==> config.mk <==
export PLATFORM = asap7
export DESIGN_NAME = cci_mpf_csr_event_counters_flat
export DESIGN_NICKNAME = d
export VERILOG_FILES = /design/src/rtl/cci_mpf_csr_event_counters_if.sv /design/src/rtl/cci_mpf_csr_event_counters.sv /design/src/flat_wrapper.sv
export SDC_FILE = /design/constraint.sdc
export NUM_CORES = 1
export LEC_CHECK = 0
export BUFFER_PORTS_ARGS = -buffer_cell BUFx2_ASAP7_75t_R
export CAP_MARGIN = 10
export CORE_ASPECT_RATIO = 0.8
export CORE_MARGIN = 1
export CORE_UTILIZATION = 45
export CORNER = BC
export DETAILED_ROUTE_END_ITERATION = 6
export PLACE_DENSITY = 0.71
export SLEW_MARGIN = 15
export SYNTH_ARGS = -nofsm -noshare
export SYNTH_HDL_FRONTEND = slang
export SYNTH_SLANG_ARGS = --single-unit
==> constraint.sdc <==
# times in ps, capacitances in fF
create_clock -name clk -period 327 [get_ports clk]
set_clock_uncertainty 5 [all_clocks]
set_input_delay 16.35 -clock clk [delete_from_list [all_inputs] [get_ports clk]]
set_output_delay 16.35 -clock clk [all_outputs]
set_load 10 [all_outputs]
==> src/rtl/cci_mpf_csr_event_counters_if.sv <==
// Indexed read port between the CSR manager's MMIO read path and the VTP
// event counter block.
//   rd_req        request valid, one request accepted per cycle
//   rd_idx        counter index for the request
//   rd_rsp_valid  response valid, two cycles after the request
//   rd_rsp_data   counter value captured in the request cycle
// master: CSR manager side; slave: counter block side.
interface cci_mpf_csr_event_counters_if #(
   parameter int IDX_WIDTH     = 3,
   parameter int COUNTER_WIDTH = 64
);
   logic                     rd_req;
   logic [IDX_WIDTH-1:0]     rd_idx;
   logic                     rd_rsp_valid;
   logic [COUNTER_WIDTH-1:0] rd_rsp_data;

   modport master (
      output rd_req,
      output rd_idx,
      input  rd_rsp_valid,
      input  rd_rsp_data
   );

   modport slave (
      input  rd_req,
      input  rd_idx,
      output rd_rsp_valid,
      output rd_rsp_data
   );
endinterface

==> src/rtl/cci_mpf_csr_event_counters.sv <==
// VTP event counters for the MPF CSR block. Single-cycle event pulses are
// registered, then summed into free-running modulo-2^COUNTER_WIDTH counters.
// Counters are read through a two-stage pipelined indexed port.
//   clk      sole clock
//   reset_n  asynchronous active-low reset
//   events   one pulse bit per event (4kb_hit, 4kb_miss, 2mb_hit, 2mb_miss,
//            pt_walk_busy)
//   freeze   level; while high, incoming events are discarded
//   clear    single-cycle pulse zeroing all counters
//   rd       read port (slave side), see cci_mpf_csr_event_counters_if
// The read interface instance must use the same IDX_WIDTH/COUNTER_WIDTH,
// and 2^IDX_WIDTH must be >= N_EVENTS.
module cci_mpf_csr_event_counters #(
   parameter int N_EVENTS      = 5,
   parameter int COUNTER_WIDTH = 64,
   parameter int IDX_WIDTH     = 3
) (
   input  logic                          clk,
   input  logic                          reset_n,
   input  logic [N_EVENTS-1:0]           events,
   input  logic                          freeze,
   input  logic                          clear,
   cci_mpf_csr_event_counters_if.slave   rd
);

   logic [N_EVENTS-1:0]      event_q;
   logic [COUNTER_WIDTH-1:0] counter [N_EVENTS];
   logic [COUNTER_WIDTH-1:0] rd_mux;
   logic                     rd_a_valid;
   logic [COUNTER_WIDTH-1:0] rd_a_data;

   // Clear also drops the registered events so nothing from before the
   // clear can land afterwards.
   always_ff @(posedge clk or negedge reset_n) begin
      if (!reset_n) begin
         event_q <= '0;
      end else if (clear) begin
         event_q <= '0;
      end else begin
         event_q <= events & ~{N_EVENTS{freeze}};
      end
   end

   always_ff @(posedge clk or negedge reset_n) begin
      if (!reset_n) begin
         for (int i = 0; i < N_EVENTS; i++) begin
            counter[i] <= '0;
         end
      end else begin
         for (int i = 0; i < N_EVENTS; i++) begin
            if (clear) begin
               counter[i] <= '0;
            end else begin
               counter[i] <= counter[i] + COUNTER_WIDTH'(event_q[i]);
            end
         end
      end
   end

   // Unmatched (out-of-range) indices fall through to zero.
   always_comb begin
      rd_mux = '0;
      for (int i = 0; i < N_EVENTS; i++) begin
         if (rd.rd_idx == IDX_WIDTH'(i)) begin
            rd_mux = counter[i];
         end
      end
   end

   // Stage A samples the pre-edge counter value; data holds when idle.
   always_ff @(posedge clk or negedge reset_n) begin
      if (!reset_n) begin
         rd_a_valid <= 1'b0;
         rd_a_data  <= '0;
      end else begin
         rd_a_valid <= rd.rd_req;
         if (rd.rd_req) begin
            rd_a_data <= rd_mux;
         end
      end
   end

   always_ff @(posedge clk or negedge reset_n) begin
      if (!reset_n) begin
         rd.rd_rsp_valid <= 1'b0;
         rd.rd_rsp_data  <= '0;
      end else begin
         rd.rd_rsp_valid <= rd_a_valid;
         rd.rd_rsp_data  <= rd_a_data;
      end
   end

endmodule

==> src/flat_wrapper.sv <==
// flat-port wrapper written by rule: the top's interface ports become plain ports
module cci_mpf_csr_event_counters_flat 
#(
   parameter int N_EVENTS      = 5,
   parameter int COUNTER_WIDTH = 64,
   parameter int IDX_WIDTH     = 3
)
  (clk, reset_n, events, freeze, clear, rd_rd_req, rd_rd_idx, rd_rd_rsp_valid, rd_rd_rsp_data);
  cci_mpf_csr_event_counters_if #(.IDX_WIDTH(IDX_WIDTH), .COUNTER_WIDTH(COUNTER_WIDTH)) rd_i ();
  input  logic clk;
  input  logic reset_n;
  input  logic [N_EVENTS-1:0] events;
  input  logic freeze;
  input  logic clear;
  input wire logic [$bits(rd_i.rd_req)-1:0] rd_rd_req;
  input wire logic [$bits(rd_i.rd_idx)-1:0] rd_rd_idx;
  output wire logic [$bits(rd_i.rd_rsp_valid)-1:0] rd_rd_rsp_valid;
  output wire logic [$bits(rd_i.rd_rsp_data)-1:0] rd_rd_rsp_data;
  assign rd_i.rd_req = rd_rd_req;
  assign rd_i.rd_idx = rd_rd_idx;
  assign rd_rd_rsp_valid = rd_i.rd_rsp_valid;
  assign rd_rd_rsp_data = rd_i.rd_rsp_data;
  cci_mpf_csr_event_counters #(.N_EVENTS(N_EVENTS), .COUNTER_WIDTH(COUNTER_WIDTH), .IDX_WIDTH(IDX_WIDTH)) u_core (.clk(clk), .reset_n(reset_n), .events(events), .freeze(freeze), .clear(clear), .rd(rd_i));
endmodule
==> insert_results.sql, run 1 <==
INSERT INTO impl_metrics (metric_group, metric, value, unit) VALUES
('run_status', 'result_of_the_run', 'finished, final reports clean', ''),
('grt', 'first_global_vias', '21502', ''),
('worst_setup_path', 'worstPathArrival', '370', 'ps'),
('worst_setup_path', 'ff2ff_setup_slack', '23', 'ps'),
('floorplan', 'die-width', '32.7', 'microns'),
('worst_setup_path', 'cp.required', '393', 'ps'),
('drt', 'final_antenna_net_count', '0', ''),
('synth', 'postSynthAreaPerCell', '0.157', 'sq um'),
('synth', 'netlist_instances', '2158', ''),
('worst_setup_path', 'crit-reg2reg-launch', 'u_core.counter[206]', ''),
('worst_setup_path', 'timing_worst_setup_path_type', 'reg2reg', ''),
('grt', 'gr-usage-m3', '21.0', '%'),
('grt', 'grtUsageTotal', '11.1', '%'),
('sta', 'hold_viol', '0', ''),
('floorplan', 'vertical_die_dimension', '26.5', 'microns'),
('synth', 'synth_xor_area_share', '0.852', '%'),
('sta', 'achievable-frequency', '3.29', 'GHz'),
('sta', 'rsz0062_at_grt', 'no', ''),
('sta', 'finalWorstPathRequiredPeriod', '304', 'ps'),
('job', 'timing.max_cap.violations', '0', ''),
('sta', 'setup_viol', '0', ''),
('drt', 'via_per_inst', '8.66', ''),
('pwr', 'total_power', '3.21', 'mW'),
('layout', 'most-common-layout-cells', 'DFFASRHQNx1 (455), TIEHIx1 (455), OR4x1 (225)', ''),
('drt', 'detail_route.iter0.violations', '806', ''),
('worst_setup_path', 'cp_max_fo', '7', ''),
('pwr', 'vdd_drop_max', '4.24', 'mV'),
('floorplan', 'placeableCoreArea', '744', 'sq um'),
('worst_hold_path', 'worstHoldEndpoint', 'u_core.event_q[1]', ''),
('clocking', 'cts_num_sinks', '455', ''),
('synth', 'synth_seq_cells', '455', ''),
('layout', 'fillers', '3636', ''),
('grt', 'grt.overflow.total', '0', ''),
('drt', 'num_vias', '25427', ''),
('clocking', 'cts.clk_slew.worst_paths', '16', 'ps'),
('clocking', 'clock-root-buffer', 'BUFx8', ''),
('worst_setup_path', 'r2r-end', 'u_core.counter[250]', ''),
('place', 'numPortBuffers', '77', ''),
('layout', 'antenna-diode-count', '0', ''),
('clocking', 'h-tree-depth', '1', ''),
('drt', 'detail_route.drc_violations', '0', ''),
('pwr', 'cellLeakagePower', '164', 'nW'),
('synth', 'synth.lib_cells_used.distinct', '27', ''),
('sta', 'finalCritPeriodShare', '93.0', '%'),
('synth', 'synth_compound_gate_area_share', '17.2', '%'),
('floorplan', 'floorplan.io_pins', '78', ''),
('worst_hold_path', 'hp-class', 'in2reg', ''),
('sta', 'fin_setup_tns', '0', 'ps'),
('drt', 'drt-wirelength-per-cell', '2.81', 'microns'),
('floorplan', 'row_count', '90', ''),
('synth', 'seq_area_frac_synth', '50.9', '%'),
('worst_hold_path', 'hold_depth', '7', ''),
('layout', 'layout.nets', '2707', ''),
('worst_setup_path', 'worst_reg2reg_path_length_in_cells', '6', ''),
('sta', 'relSlewSlack', '14.2', '%'),
('clocking', 'maximum_buffer_depth_of_the_clock_tree', '3', ''),
('layout', 'stdcell_area', '381', 'sq um'),
('grt', 'm4_usage', '3.37', '%'),
('drt', 'wirelength', '8260', 'microns'),
('clocking', 'cts_inserted_buffers', '23', ''),
('floorplan', 'die_area', '867', 'sq um'),
('grt', 'use_m2', '28.7', '%'),
('layout', 'layout-drive-gt1-share', '20.1', '%'),
('place', 'dp_hpwl', '6020', 'microns'),
('worst_setup_path', 'cp-start-kind', 'flip-flop', ''),
('worst_hold_path', 'hold_crit_start', 'events[1]', ''),
('place', 'postPlaceCellArea', '368', 'sq um'),
('worst_setup_path', 'crit_path_end_kind', 'flip-flop', ''),
('grt', 'grt_first_pass_wirelength', '12400', 'microns'),
('floorplan', 'initial_utilization', '45.5', '%'),
('clocking', 'tritoncts_clock_tree', 'done', ''),
('grt', 'grt.busiest_layer', 'M2', ''),
('clocking', 'skew_pair_late_insertion_delay', '77', 'ps'),
('synth', 'post_synth_and_or_nand_nor_area_fraction', '25.5', '%'),
('pwr', 'power_density', '8410', 'nW/um^2'),
('synth', 'syn_area', '339', 'sq um'),
('place', 'gp_congestion', '0.615', ''),
('layout', 'post-route-util', '51.2', '%'),
('sta', 'final_max_slew_viol_count', '0', ''),
('synth', 'ys.warnings.count', '1', ''),
('grt', 'maximum_number_of_pins_on_one_net_before_global_route_repair', '109', ''),
('sta', 'max_slew.worst_pin.slew', '275', 'ps'),
('synth', 'synth-adder-area-share', '0', '%'),
('drt', 'detail_route.first_pass.iterations', '4', ''),
('synth', 'synth_comb_area_leader', 'simple AND/OR/NAND/NOR gates', ''),
('layout', 'area_delta_synth_final', '12.5', '%');
==> worst max-delay path: stages, from the launching register on <==
cell	delay, ps
DFFASRHQNx1	53
OR4x2	44
OR5x1	47
OR4x2	43
OR5x1	42
OR4x1	32
OA211x2	28
==> through the flow <==
stage,cells,worst slack [ps],hold WS (ps)
3_3_place_gp,2853,34.6,26.0
4_1_cts,2937,24.8,0.934
6_report,2937,23.0,5.03
3_5_place_dp,2853,30.5,25.7
2_1_floorplan,2612,33.0,-5.55
5_1_grt,2937,15.5,3.07
==> registers in the layout, summed over array words and instances (netlist names) <==
signal	cells
u_core.counter	320
u_core.rd.rd_rsp_data	64
u_core.rd_a_data	64
u_core.event_q	5
u_core.rd.rd_rsp_valid	1
u_core.rd_a_valid	1
==> cell families after synthesis <==
family | Yosys count
AND/OR/NAND/NOR | 919
XOR/XNOR | 18
buffers and inverters | 337
AO/OA/AOI/OAI | 428
other | 1
flip-flops | 455
==> worst max path at each step <==
stage	start	to	slack (ps)	cells after the start
2_1_floorplan	u_core.counter[64]	u_core.counter[105]	33	9
3_3_place_gp	u_core.counter[206]	u_core.counter[250]	35	6
3_5_place_dp	u_core.counter[206]	u_core.counter[250]	30	6
4_1_cts	u_core.counter[206]	u_core.counter[250]	25	6
5_1_grt	u_core.counter[206]	u_core.counter[250]	15	6
6_report	u_core.counter[206]	u_core.counter[250]	23	6
==> layout make-up <==
cell class | count | area [sq um] | area share, %
tap | 226 | 6.59 | 1.73
sequential | 455 | 172 | 45.3
multi-input combinational | 1365 | 148 | 38.7
tie | 455 | 19.9 | 5.22
clock inverter | 9 | 0.846 | 0.222
clock buffer | 33 | 8.92 | 2.34
inverter | 208 | 9.14 | 2.40
timing repair buffer | 186 | 15.6 | 4.08
==> repair_timing <==
action	CTS	global route
hold endpoints to repair	206	0
setup buffers	0	0
hold buffers	42	0
==> Yosys cell counts (all sizes together) <==
library cell,instances,area (sq um)
OR3,164,14.3
XOR2,16,2.57
NOR3,5,0.802
AOI221,1,0.204
DFFASRHQN,455,172
AND2,22,1.92
AO21,2,0.175
AOI211,52,9.10
OA222,64,11.2
NOR2,43,3.76
OA211,68,7.93
AOI21,95,11.1
INV,208,9.10
TIEHI,1,0.0437
OR2,60,5.25
OR5,73,8.51
BUF,129,9.55
OR4,228,23.3
OA22,64,9.33
AND3,209,18.3
OAI21,67,7.81
XNOR2,2,0.321
NAND2,115,10.1
OA21,15,1.53
==> routing by layer <==
| metal | vias up | routed length (microns) |
|---|---|---|
| M1 | 8627 | - |
| M2 | 14292 | 2910 |
| M3 | 2315 | 3860 |
| M4 | 189 | 1310 |
| M5 | 4 | 182 |
| M6 | 0 | 5 |
| M7 | - | 0 |
==> report_power, final <==
part | internal [mW] | leakage [nW] | switching, mW | total [mW]
clock | 0.787 | 9.46 | 0.738 | 1.52
combinational | 0.0797 | 108 | 0.273 | 0.353
sequential | 1.30 | 47.1 | 0.0271 | 1.33
total | 2.17 | 164 | 1.04 | 3.21
Power figures use the tool's default switching activity.
==> run 2: changes to the inputs <==
BUFFER_PORTS_ARGS = -buffer_cell BUFx3_ASAP7_75t_R   (was -buffer_cell BUFx2_ASAP7_75t_R)
==> run 2 against run 1 <==
Effect of this change:
- sequential power about the same
- die area unchanged
- setup slack worse by 5.4 ps
- first-iteration DRC count down 4.1%
- combinational power up 3%
- final cell count about the same
- register-to-register slack worse by 5 ps
- non-clock buffer count down 3
- worst hold slack about the same
- cell area up 0.38%
- sequential share of layout area down 0.17 points
- critical path type unchanged
- critical endpoint is now u_core.counter[180]
- highest routed layer is now M5
==> insert_results.sql, run 2 (synthesis gave the netlist of run 1 again) <==
INSERT INTO impl_metrics (metric_group, metric, value, unit) VALUES
('drt', 'routed_length_on_m2', '2860', 'microns'),
('run_status', 'result_of_the_run', 'finished, final reports clean', ''),
('layout', 'layout-drive-gt1-share', '20.0', '%'),
('clocking', 'skew_pair_late_insertion_delay', '80', 'ps'),
('pwr', 'cellLeakagePower', '165', 'nW'),
('worst_setup_path', 'critical_path.cell_chain', 'OR5x1 -> OR3x1 -> OR3x1 -> OR3x1 -> OR5x1 -> AOI211x1', ''),
('clocking', 'cts.clk_slew.worst_paths', '17', 'ps'),
('worst_setup_path', 'crit_path_end_kind', 'flip-flop', ''),
('sta', 'hold_viol', '0', ''),
('grt', 'grtUsageTotal', '11.0', '%'),
('drt', 'num_vias', '25574', ''),
('place', 'placed_cells', '2847', ''),
('clocking', 'tritoncts_clock_tree', 'done', ''),
('clocking', 'h-tree-depth', '1', ''),
('floorplan', 'vertical_die_dimension', '26.5', 'microns'),
('layout', 'multi_input_area', '148', 'sq um'),
('grt', 'grt.overflow.total', '0', ''),
('job', 'timing.max_cap.violations', '0', ''),
('sta', 'finalCritPeriodShare', '94.6', '%'),
('floorplan', 'die_area', '867', 'sq um'),
('worst_setup_path', 'slowest_delay', '56', 'ps'),
('sta', 'relSlewSlack', '22.2', '%'),
('floorplan', 'row_count', '90', ''),
('clocking', 'hold_buffers', '44', ''),
('pwr', 'vdd_drop_max', '4.92', 'mV'),
('drt', 'via_per_inst', '8.71', ''),
('worst_setup_path', 'cp_max_fo', '10', ''),
('sta', 'max_slew.worst_pin.slew', '249', 'ps'),
('worst_setup_path', 'cpMostUsedCell', 'OR3x1', ''),
('layout', 'antenna-diode-count', '0', ''),
('sta', 'fin_setup_tns', '0', 'ps'),
('layout', 'registers.top_by_ff_count', 'u_core.counter', ''),
('sta', 'finalWorstPathRequiredPeriod', '309', 'ps'),
('floorplan', 'initial_utilization', '45.5', '%'),
('sta', 'setup_viol', '0', ''),
('clocking', 'cts_num_sinks', '455', ''),
('place', 'numPortBuffers', '77', ''),
('place', 'gp_congestion', '0.614', ''),
('drt', 'drt-wirelength-per-cell', '2.81', 'microns'),
('sta', 'achievable-frequency', '3.23', 'GHz'),
('layout', 'most-common-layout-cells', 'DFFASRHQNx1 (455), TIEHIx1 (455), OR4x1 (225)', ''),
('drt', 'detail_route.iter0.violations', '773', ''),
('drt', 'final_antenna_net_count', '0', ''),
('drt', 'detail_route.first_pass.iterations', '5', ''),
('clocking', 'maximum_buffer_depth_of_the_clock_tree', '3', ''),
('floorplan', 'placeableCoreArea', '744', 'sq um'),
('layout', 'stdcell_count', '2936', ''),
('clocking', 'cts.repair.resized', '0', ''),
('layout', 'layout.nets', '2705', ''),
('layout', 'max_ffs_per_register', '320', ''),
('drt', 'dr_wl_m4', '1340', 'microns'),
('drt', 'wirelength', '8240', 'microns'),
('layout', 'fillers', '3628', ''),
('worst_setup_path', 'cp.required', '383', 'ps'),
('worst_setup_path', 'crit_slowest_cell', 'OR5x1', ''),
('grt', 'grt_first_pass_wirelength', '12300', 'microns'),
('worst_setup_path', 'worstPathArrival', '365', 'ps'),
('sta', 'rsz0062_at_grt', 'no', ''),
('pwr', 'total_power', '3.24', 'mW'),
('layout', 'area_delta_synth_final', '12.9', '%'),
('pwr', 'power_density', '8470', 'nW/um^2'),
('layout', 'area.sequential', '172', 'sq um'),
('grt', 'maximum_number_of_pins_on_one_net_before_global_route_repair', '70', ''),
('grt', 'first_global_vias', '21544', ''),
('layout', 'reg.largest.list', 'u_core.counter x320, u_core.rd.rd_rsp_data x64, u_core.rd_a_data x64', ''),
('clocking', 'post-cts-setup-buffers', '0', ''),
('drt', 'detail_route.drc_violations', '0', ''),
('layout', 'stdcell_area', '382', 'sq um'),
('place', 'postPlaceCellArea', '368', 'sq um'),
('sta', 'final_max_slew_viol_count', '0', ''),
('drt', 'detailroute.wirelength.m3', '3870', 'microns'),
('floorplan', 'floorplan.io_pins', '78', ''),
('worst_setup_path', 'cp-start-kind', 'flip-flop', ''),
('clocking', 'clock-root-buffer', 'BUFx8', ''),
('worst_setup_path', 'timing_worst_setup_path_type', 'reg2reg', ''),
('worst_hold_path', 'hp-class', 'in2reg', ''),
('place', 'dp_hpwl', '5990', 'microns'),
('clocking', 'cts_inserted_buffers', '24', ''),
('floorplan', 'die-width', '32.7', 'microns');
## run 2: changes by cell type in the layout (fill, tap and decap cells not counted), moves of 2 or more
cell | previous run | this run
CKINVDCx6p67 | 0 | 2
BUFx6f | 14 | 9
BUFx8 | 11 | 6
BUFx3 | 53 | 128
BUFx2 | 117 | 46
INVx5 | 2 | 4
## run 2: metal layers
layer | vias to the layer above | global-route usage, % | share of wire, %
M1 | 8624 | - | -
M2 | 14332 | 28.0 | 35
M3 | 2436 | 21.2 | 47
M4 | 182 | 3.67 | 16
M5 | 0 | 1.35 | 2.0
M6 | 0 | 0 | 0
M7 | - | 0 | 0
## run 2: area by class of cell
type	count	area share [%]
tap	226	1.72
clock buffer	31	2.24
clock inverter	13	0.580
tie	455	5.20
multi-input combinational	1365	38.6
sequential	455	45.1
timing repair buffer	183	4.18
inverter	208	2.39
## run 2: report_power, final
part	internal, mW	total, mW	leakage (nW)	switching (mW)
Combinational	0.0881	0.363	108	0.274
Clock	0.775	1.55	9.64	0.774
Sequential	1.30	1.33	47.1	0.0269
## run 2: worst max-delay path: cells and delay by family (launching register included)
kind	cells	cell delay [ps]
and+or+nand+nor	5	216
DFF	1	54
AOI/OAI and AO/OA	1	11
## run 2: metrics by stage
stage	utilization [%]	setup WS (ps)	hold WS [ps]
final	51.4	17.6	5.01
after floorplan	-	33.0	-5.55
after CTS	51.4	19.3	0.569
after global placement	49.5	30.7	16.0
after global routing	51.4	15.4	1.76
after detailed placement	49.5	28.0	16.9
## run 2: worst paths after layout
kind,end,slack (ps),depth (start not counted),startpoint
hold reg to reg,u_core.rd.rd_rsp_valid,14,1,u_core.rd_a_valid
hold / removal,u_core.event_q[0],5,7,freeze
setup / recovery,u_core.counter[180],18,6,u_core.counter[129]
setup reg to reg,u_core.counter[180],18,6,u_core.counter[129]
max in group asynchronous,u_core.counter[283],159,7,reset_n
min in group asynchronous,u_core.counter[58],11,6,reset_n
==> run 3: changes to the inputs <==
--- a/config.mk
+++ b/config.mk
@@ -8,10 +8,13 @@
 export BUFFER_PORTS_ARGS = -buffer_cell BUFx3_ASAP7_75t_R
 export CAP_MARGIN = 10
+export CELL_PAD_IN_SITES_DETAIL_PLACEMENT = 0
+export CELL_PAD_IN_SITES_GLOBAL_PLACEMENT = 1
 export CORE_ASPECT_RATIO = 0.8
 export CORE_MARGIN = 1
 export CORE_UTILIZATION = 45
 export CORNER = BC
+export CTS_CLUSTER_SIZE = 20
 export DETAILED_ROUTE_END_ITERATION = 6
-export PLACE_DENSITY = 0.71
+export PLACE_DENSITY = 0.81
 export SLEW_MARGIN = 15
 export SYNTH_ARGS = -nofsm -noshare
==> constraint.sdc (replaced) <==
# times in ps, capacitances in fF
create_clock -name clk -period 327 [get_ports clk]
set_clock_uncertainty 5 [all_clocks]
set_input_delay 32.7 -clock clk [delete_from_list [all_inputs] [get_ports clk]]
set_output_delay 32.7 -clock clk [all_outputs]
set_load 10 [all_outputs]
==> run 3 against run 2 <==
Effect of this change:
- cell area decreased by 0.61%
- largest power group unchanged
- clock power is 6% lower
- core utilization down 0.31 points
- sequential power about the same
- largest cell class unchanged
- critical endpoint is now u_core.counter[187]
==> insert_results.sql, run 3 (synthesis gave the netlist of run 1 again) <==
INSERT INTO impl_metrics (metric_group, metric, value, unit) VALUES
('worst_setup_path', 'crit_slowest_cell', 'OR5x1', ''),
('clocking', 'cts_num_sinks', '455', ''),
('clocking', 'cts.repair.resized', '0', ''),
('sta', 'achievable-frequency', '3.19', 'GHz'),
('drt', 'num_vias', '25436', ''),
('layout', 'reg.largest.list', 'u_core.counter x320, u_core.rd.rd_rsp_data x64, u_core.rd_a_data x64', ''),
('worst_setup_path', 'cp.required', '383', 'ps'),
('pwr', 'vdd_drop_max', '4.48', 'mV'),
('worst_setup_path', 'worstPathArrival', '369', 'ps'),
('sta', 'max_slew.worst_pin.slew', '220', 'ps'),
('grt', 'grt.overflow.total', '0', ''),
('place', 'numPortBuffers', '77', ''),
('job', 'timing.max_cap.violations', '0', ''),
('clocking', 'post-cts-setup-buffers', '0', ''),
('worst_setup_path', 'cp_max_fo', '10', ''),
('pwr', 'netSwitchingFraction', '31.9', '%'),
('floorplan', 'die-width', '32.7', 'microns'),
('layout', 'stdcell_area', '380', 'sq um'),
('pwr', 'power.share.combinational', '11.5', '%'),
('pwr', 'cellLeakagePower', '165', 'nW'),
('worst_setup_path', 'cp-start-kind', 'flip-flop', ''),
('floorplan', 'row_count', '90', ''),
('worst_setup_path', 'buffers_plus_inverters_on_the_worst_setup_path', '1', ''),
('clocking', 'cts_inserted_buffers', '26', ''),
('place', 'place_ws', '24.4', 'ps'),
('drt', 'final_antenna_net_count', '0', ''),
('sta', 'setup_viol', '0', ''),
('sta', 'final_critical_path_setup_slack', '13.6', 'ps'),
('worst_setup_path', 'ff2ff_setup_slack', '14', 'ps'),
('place', 'postPlaceCellArea', '369', 'sq um'),
('layout', 'stdcell_count', '2912', ''),
('layout', 'area_delta_synth_final', '12.2', '%'),
('pwr', 'power_density', '8260', 'nW/um^2'),
('pwr', 'total_power', '3.14', 'mW'),
('clocking', 'h-tree-depth', '1', ''),
('clocking', 'hold_buffers', '30', ''),
('worst_setup_path', 'r2r-end', 'u_core.counter[187]', ''),
('clocking', 'tritoncts_clock_tree', 'done', ''),
('grt', 'first_global_vias', '21561', ''),
('worst_hold_path', 'hp-class', 'in2async', ''),
('worst_setup_path', 'critical_path.cell_chain', 'OR5x1 -> OR3x1 -> BUFx3 -> OR4x1 -> OR4x1 -> OAI21x1 -> OA211x2', ''),
('sta', 'final_max_slew_viol_count', '0', ''),
('place', 'gp_congestion', '0.590', ''),
('drt', 'detail_route.drc_violations', '0', ''),
('grt', 'grtUsageTotal', '11.2', '%'),
('drt', 'drt-wirelength-per-cell', '2.86', 'microns'),
('drt', 'wirelength', '8320', 'microns'),
('layout', 'area.sequential', '172', 'sq um'),
('worst_setup_path', 'cpMostUsedCell', 'OR4x1', ''),
('worst_setup_path', 'worst_reg2reg_path_length_in_cells', '7', ''),
('worst_setup_path', 'crit-reg2reg-launch', 'u_core.counter[129]', ''),
('floorplan', 'placeableCoreArea', '744', 'sq um'),
('sta', 'hold_viol', '0', ''),
('drt', 'detail_route.iter0.violations', '932', ''),
('drt', 'detail_route.first_pass.iterations', '4', ''),
('run_status', 'result_of_the_run', 'finished, final reports clean', ''),
('worst_setup_path', 'crit_path_end_kind', 'flip-flop', ''),
('layout', 'layout-drive-gt1-share', '19.3', '%'),
('pwr', 'share_seq_of_total_power', '42.3', '%'),
('worst_setup_path', 'slowest_delay', '56', 'ps'),
('worst_setup_path', 'path_delay_family', 'simple AND/OR/NAND/NOR gates', ''),
('layout', 'registers.top_by_ff_count', 'u_core.counter', ''),
('pwr', 'total_switching_power', '1.00', 'mW'),
('drt', 'via_per_inst', '8.73', ''),
('layout', 'max_ffs_per_register', '320', ''),
('grt', 'maximum_number_of_pins_on_one_net_before_global_route_repair', '99', ''),
('layout', 'fillers', '3615', ''),
('sta', 'fin_setup_tns', '0', 'ps'),
('grt', 'grt_first_pass_wirelength', '12500', 'microns'),
('floorplan', 'initial_utilization', '45.5', '%'),
('sta', 'finalWorstPathRequiredPeriod', '313', 'ps'),
('layout', 'multi_input_area', '148', 'sq um'),
('floorplan', 'floorplan.io_pins', '78', ''),
('clocking', 'maximum_buffer_depth_of_the_clock_tree', '3', ''),
('clocking', 'skew_pair_late_insertion_delay', '77', 'ps'),
('clocking', 'clock-root-buffer', 'BUFx8', ''),
('place', 'dp_hpwl', '6100', 'microns'),
('layout', 'antenna-diode-count', '0', ''),
('layout', 'layout.nets', '2697', ''),
('place', 'placed_cells', '2852', ''),
('sta', 'finalCritPeriodShare', '95.8', '%'),
('worst_setup_path', 'timing_worst_setup_path_type', 'reg2reg', ''),
('floorplan', 'vertical_die_dimension', '26.5', 'microns'),
('floorplan', 'die_area', '867', 'sq um'),
('layout', 'most-common-layout-cells', 'DFFASRHQNx1 (455), TIEHIx1 (455), OR4x1 (225)', ''),
('sta', 'rsz0062_at_grt', 'no', ''),
('sta', 'relSlewSlack', '31.1', '%'),
('pwr', 'clock_power_share', '46.2', '%'),
('pwr', 'p_int', '2.14', 'mW'),
('clocking', 'cts.clk_slew.worst_paths', '18', 'ps');
## run 3: cell count changes in the layout (fill, tap and decap cells not counted)
| cell | change |
|---|---|
| INVx5 | -4 |
| BUFx3 | +2 |
| BUFx16f | +3 |
| BUFx12 | -3 |
| BUFx6f | +2 |
| CKINVDCx12 | -1 |
| BUFx24 | +1 |
| CKINVDCx5p33 | -1 |
| BUFx8 | -1 |
| INVx3 | -2 |
| CKINVDCx6p67 | -2 |
| INVx4 | -3 |
| BUFx2 | -15 |
## run 3: cell type report
class / instances / share of cell area, %
repair buffers: 173 / 4.16
flip-flops and latches: 455 / 45.4
well taps: 226 / 1.73
clock buffers: 30 / 2.27
tie cells: 455 / 5.24
multi-input cells: 1365 / 38.8
inverters: 208 / 2.41
## run 3: power groups by stage
stage | Combinational [mW] | Clock [mW] | Sequential [mW]
3_5_place_dp | 0.350 | 0 | 1.36
2_1_floorplan | 0.247 | 0 | 1.36
3_3_place_gp | 0.348 | 0 | 1.36
6_report | 0.360 | 1.45 | 1.33
5_1_grt | 0.377 | 1.52 | 1.33
4_1_cts | 0.358 | 1.46 | 1.33
## run 3: metal layers
metal	routed length [microns]	track usage, %	vias up
M5	160	1.39	2
M4	1220	2.81	176
M6	0	0	0
M3	3820	20.7	2205
M2	3110	30.3	14461
M1	-	-	8592
M7	0	0	-
## run 3: how the worst max path moves through the flow
stage / from / endpoint / slack, ps / cells past startpoint
after floorplan: u_core.counter[64] / u_core.counter[105] / 33 / 9
after global placement: u_core.counter[129] / u_core.counter[187] / 26 / 7
after detailed placement: u_core.counter[130] / u_core.counter[187] / 24 / 7
after CTS: u_core.counter[129] / u_core.counter[187] / 21 / 7
after global routing: u_core.counter[129] / u_core.counter[187] / 12 / 7
final: u_core.counter[129] / u_core.counter[187] / 14 / 7
## run 3: per-stage QoR
step                util, %  hold slack [ps]
floorplan                 -             10.8
global placement       49.6             25.9
detailed placement     49.6             26.2
CTS                    51.1             1.78
global route           51.1             2.62
finish                 51.1             2.07
## run 3: worst reg2reg max path, delay by kind of cell (launching register included)
family | cells | stage delay, ps
flops | 1 | 52
buf+inv | 1 | 30
compound gates | 2 | 32
simple gates | 4 | 177
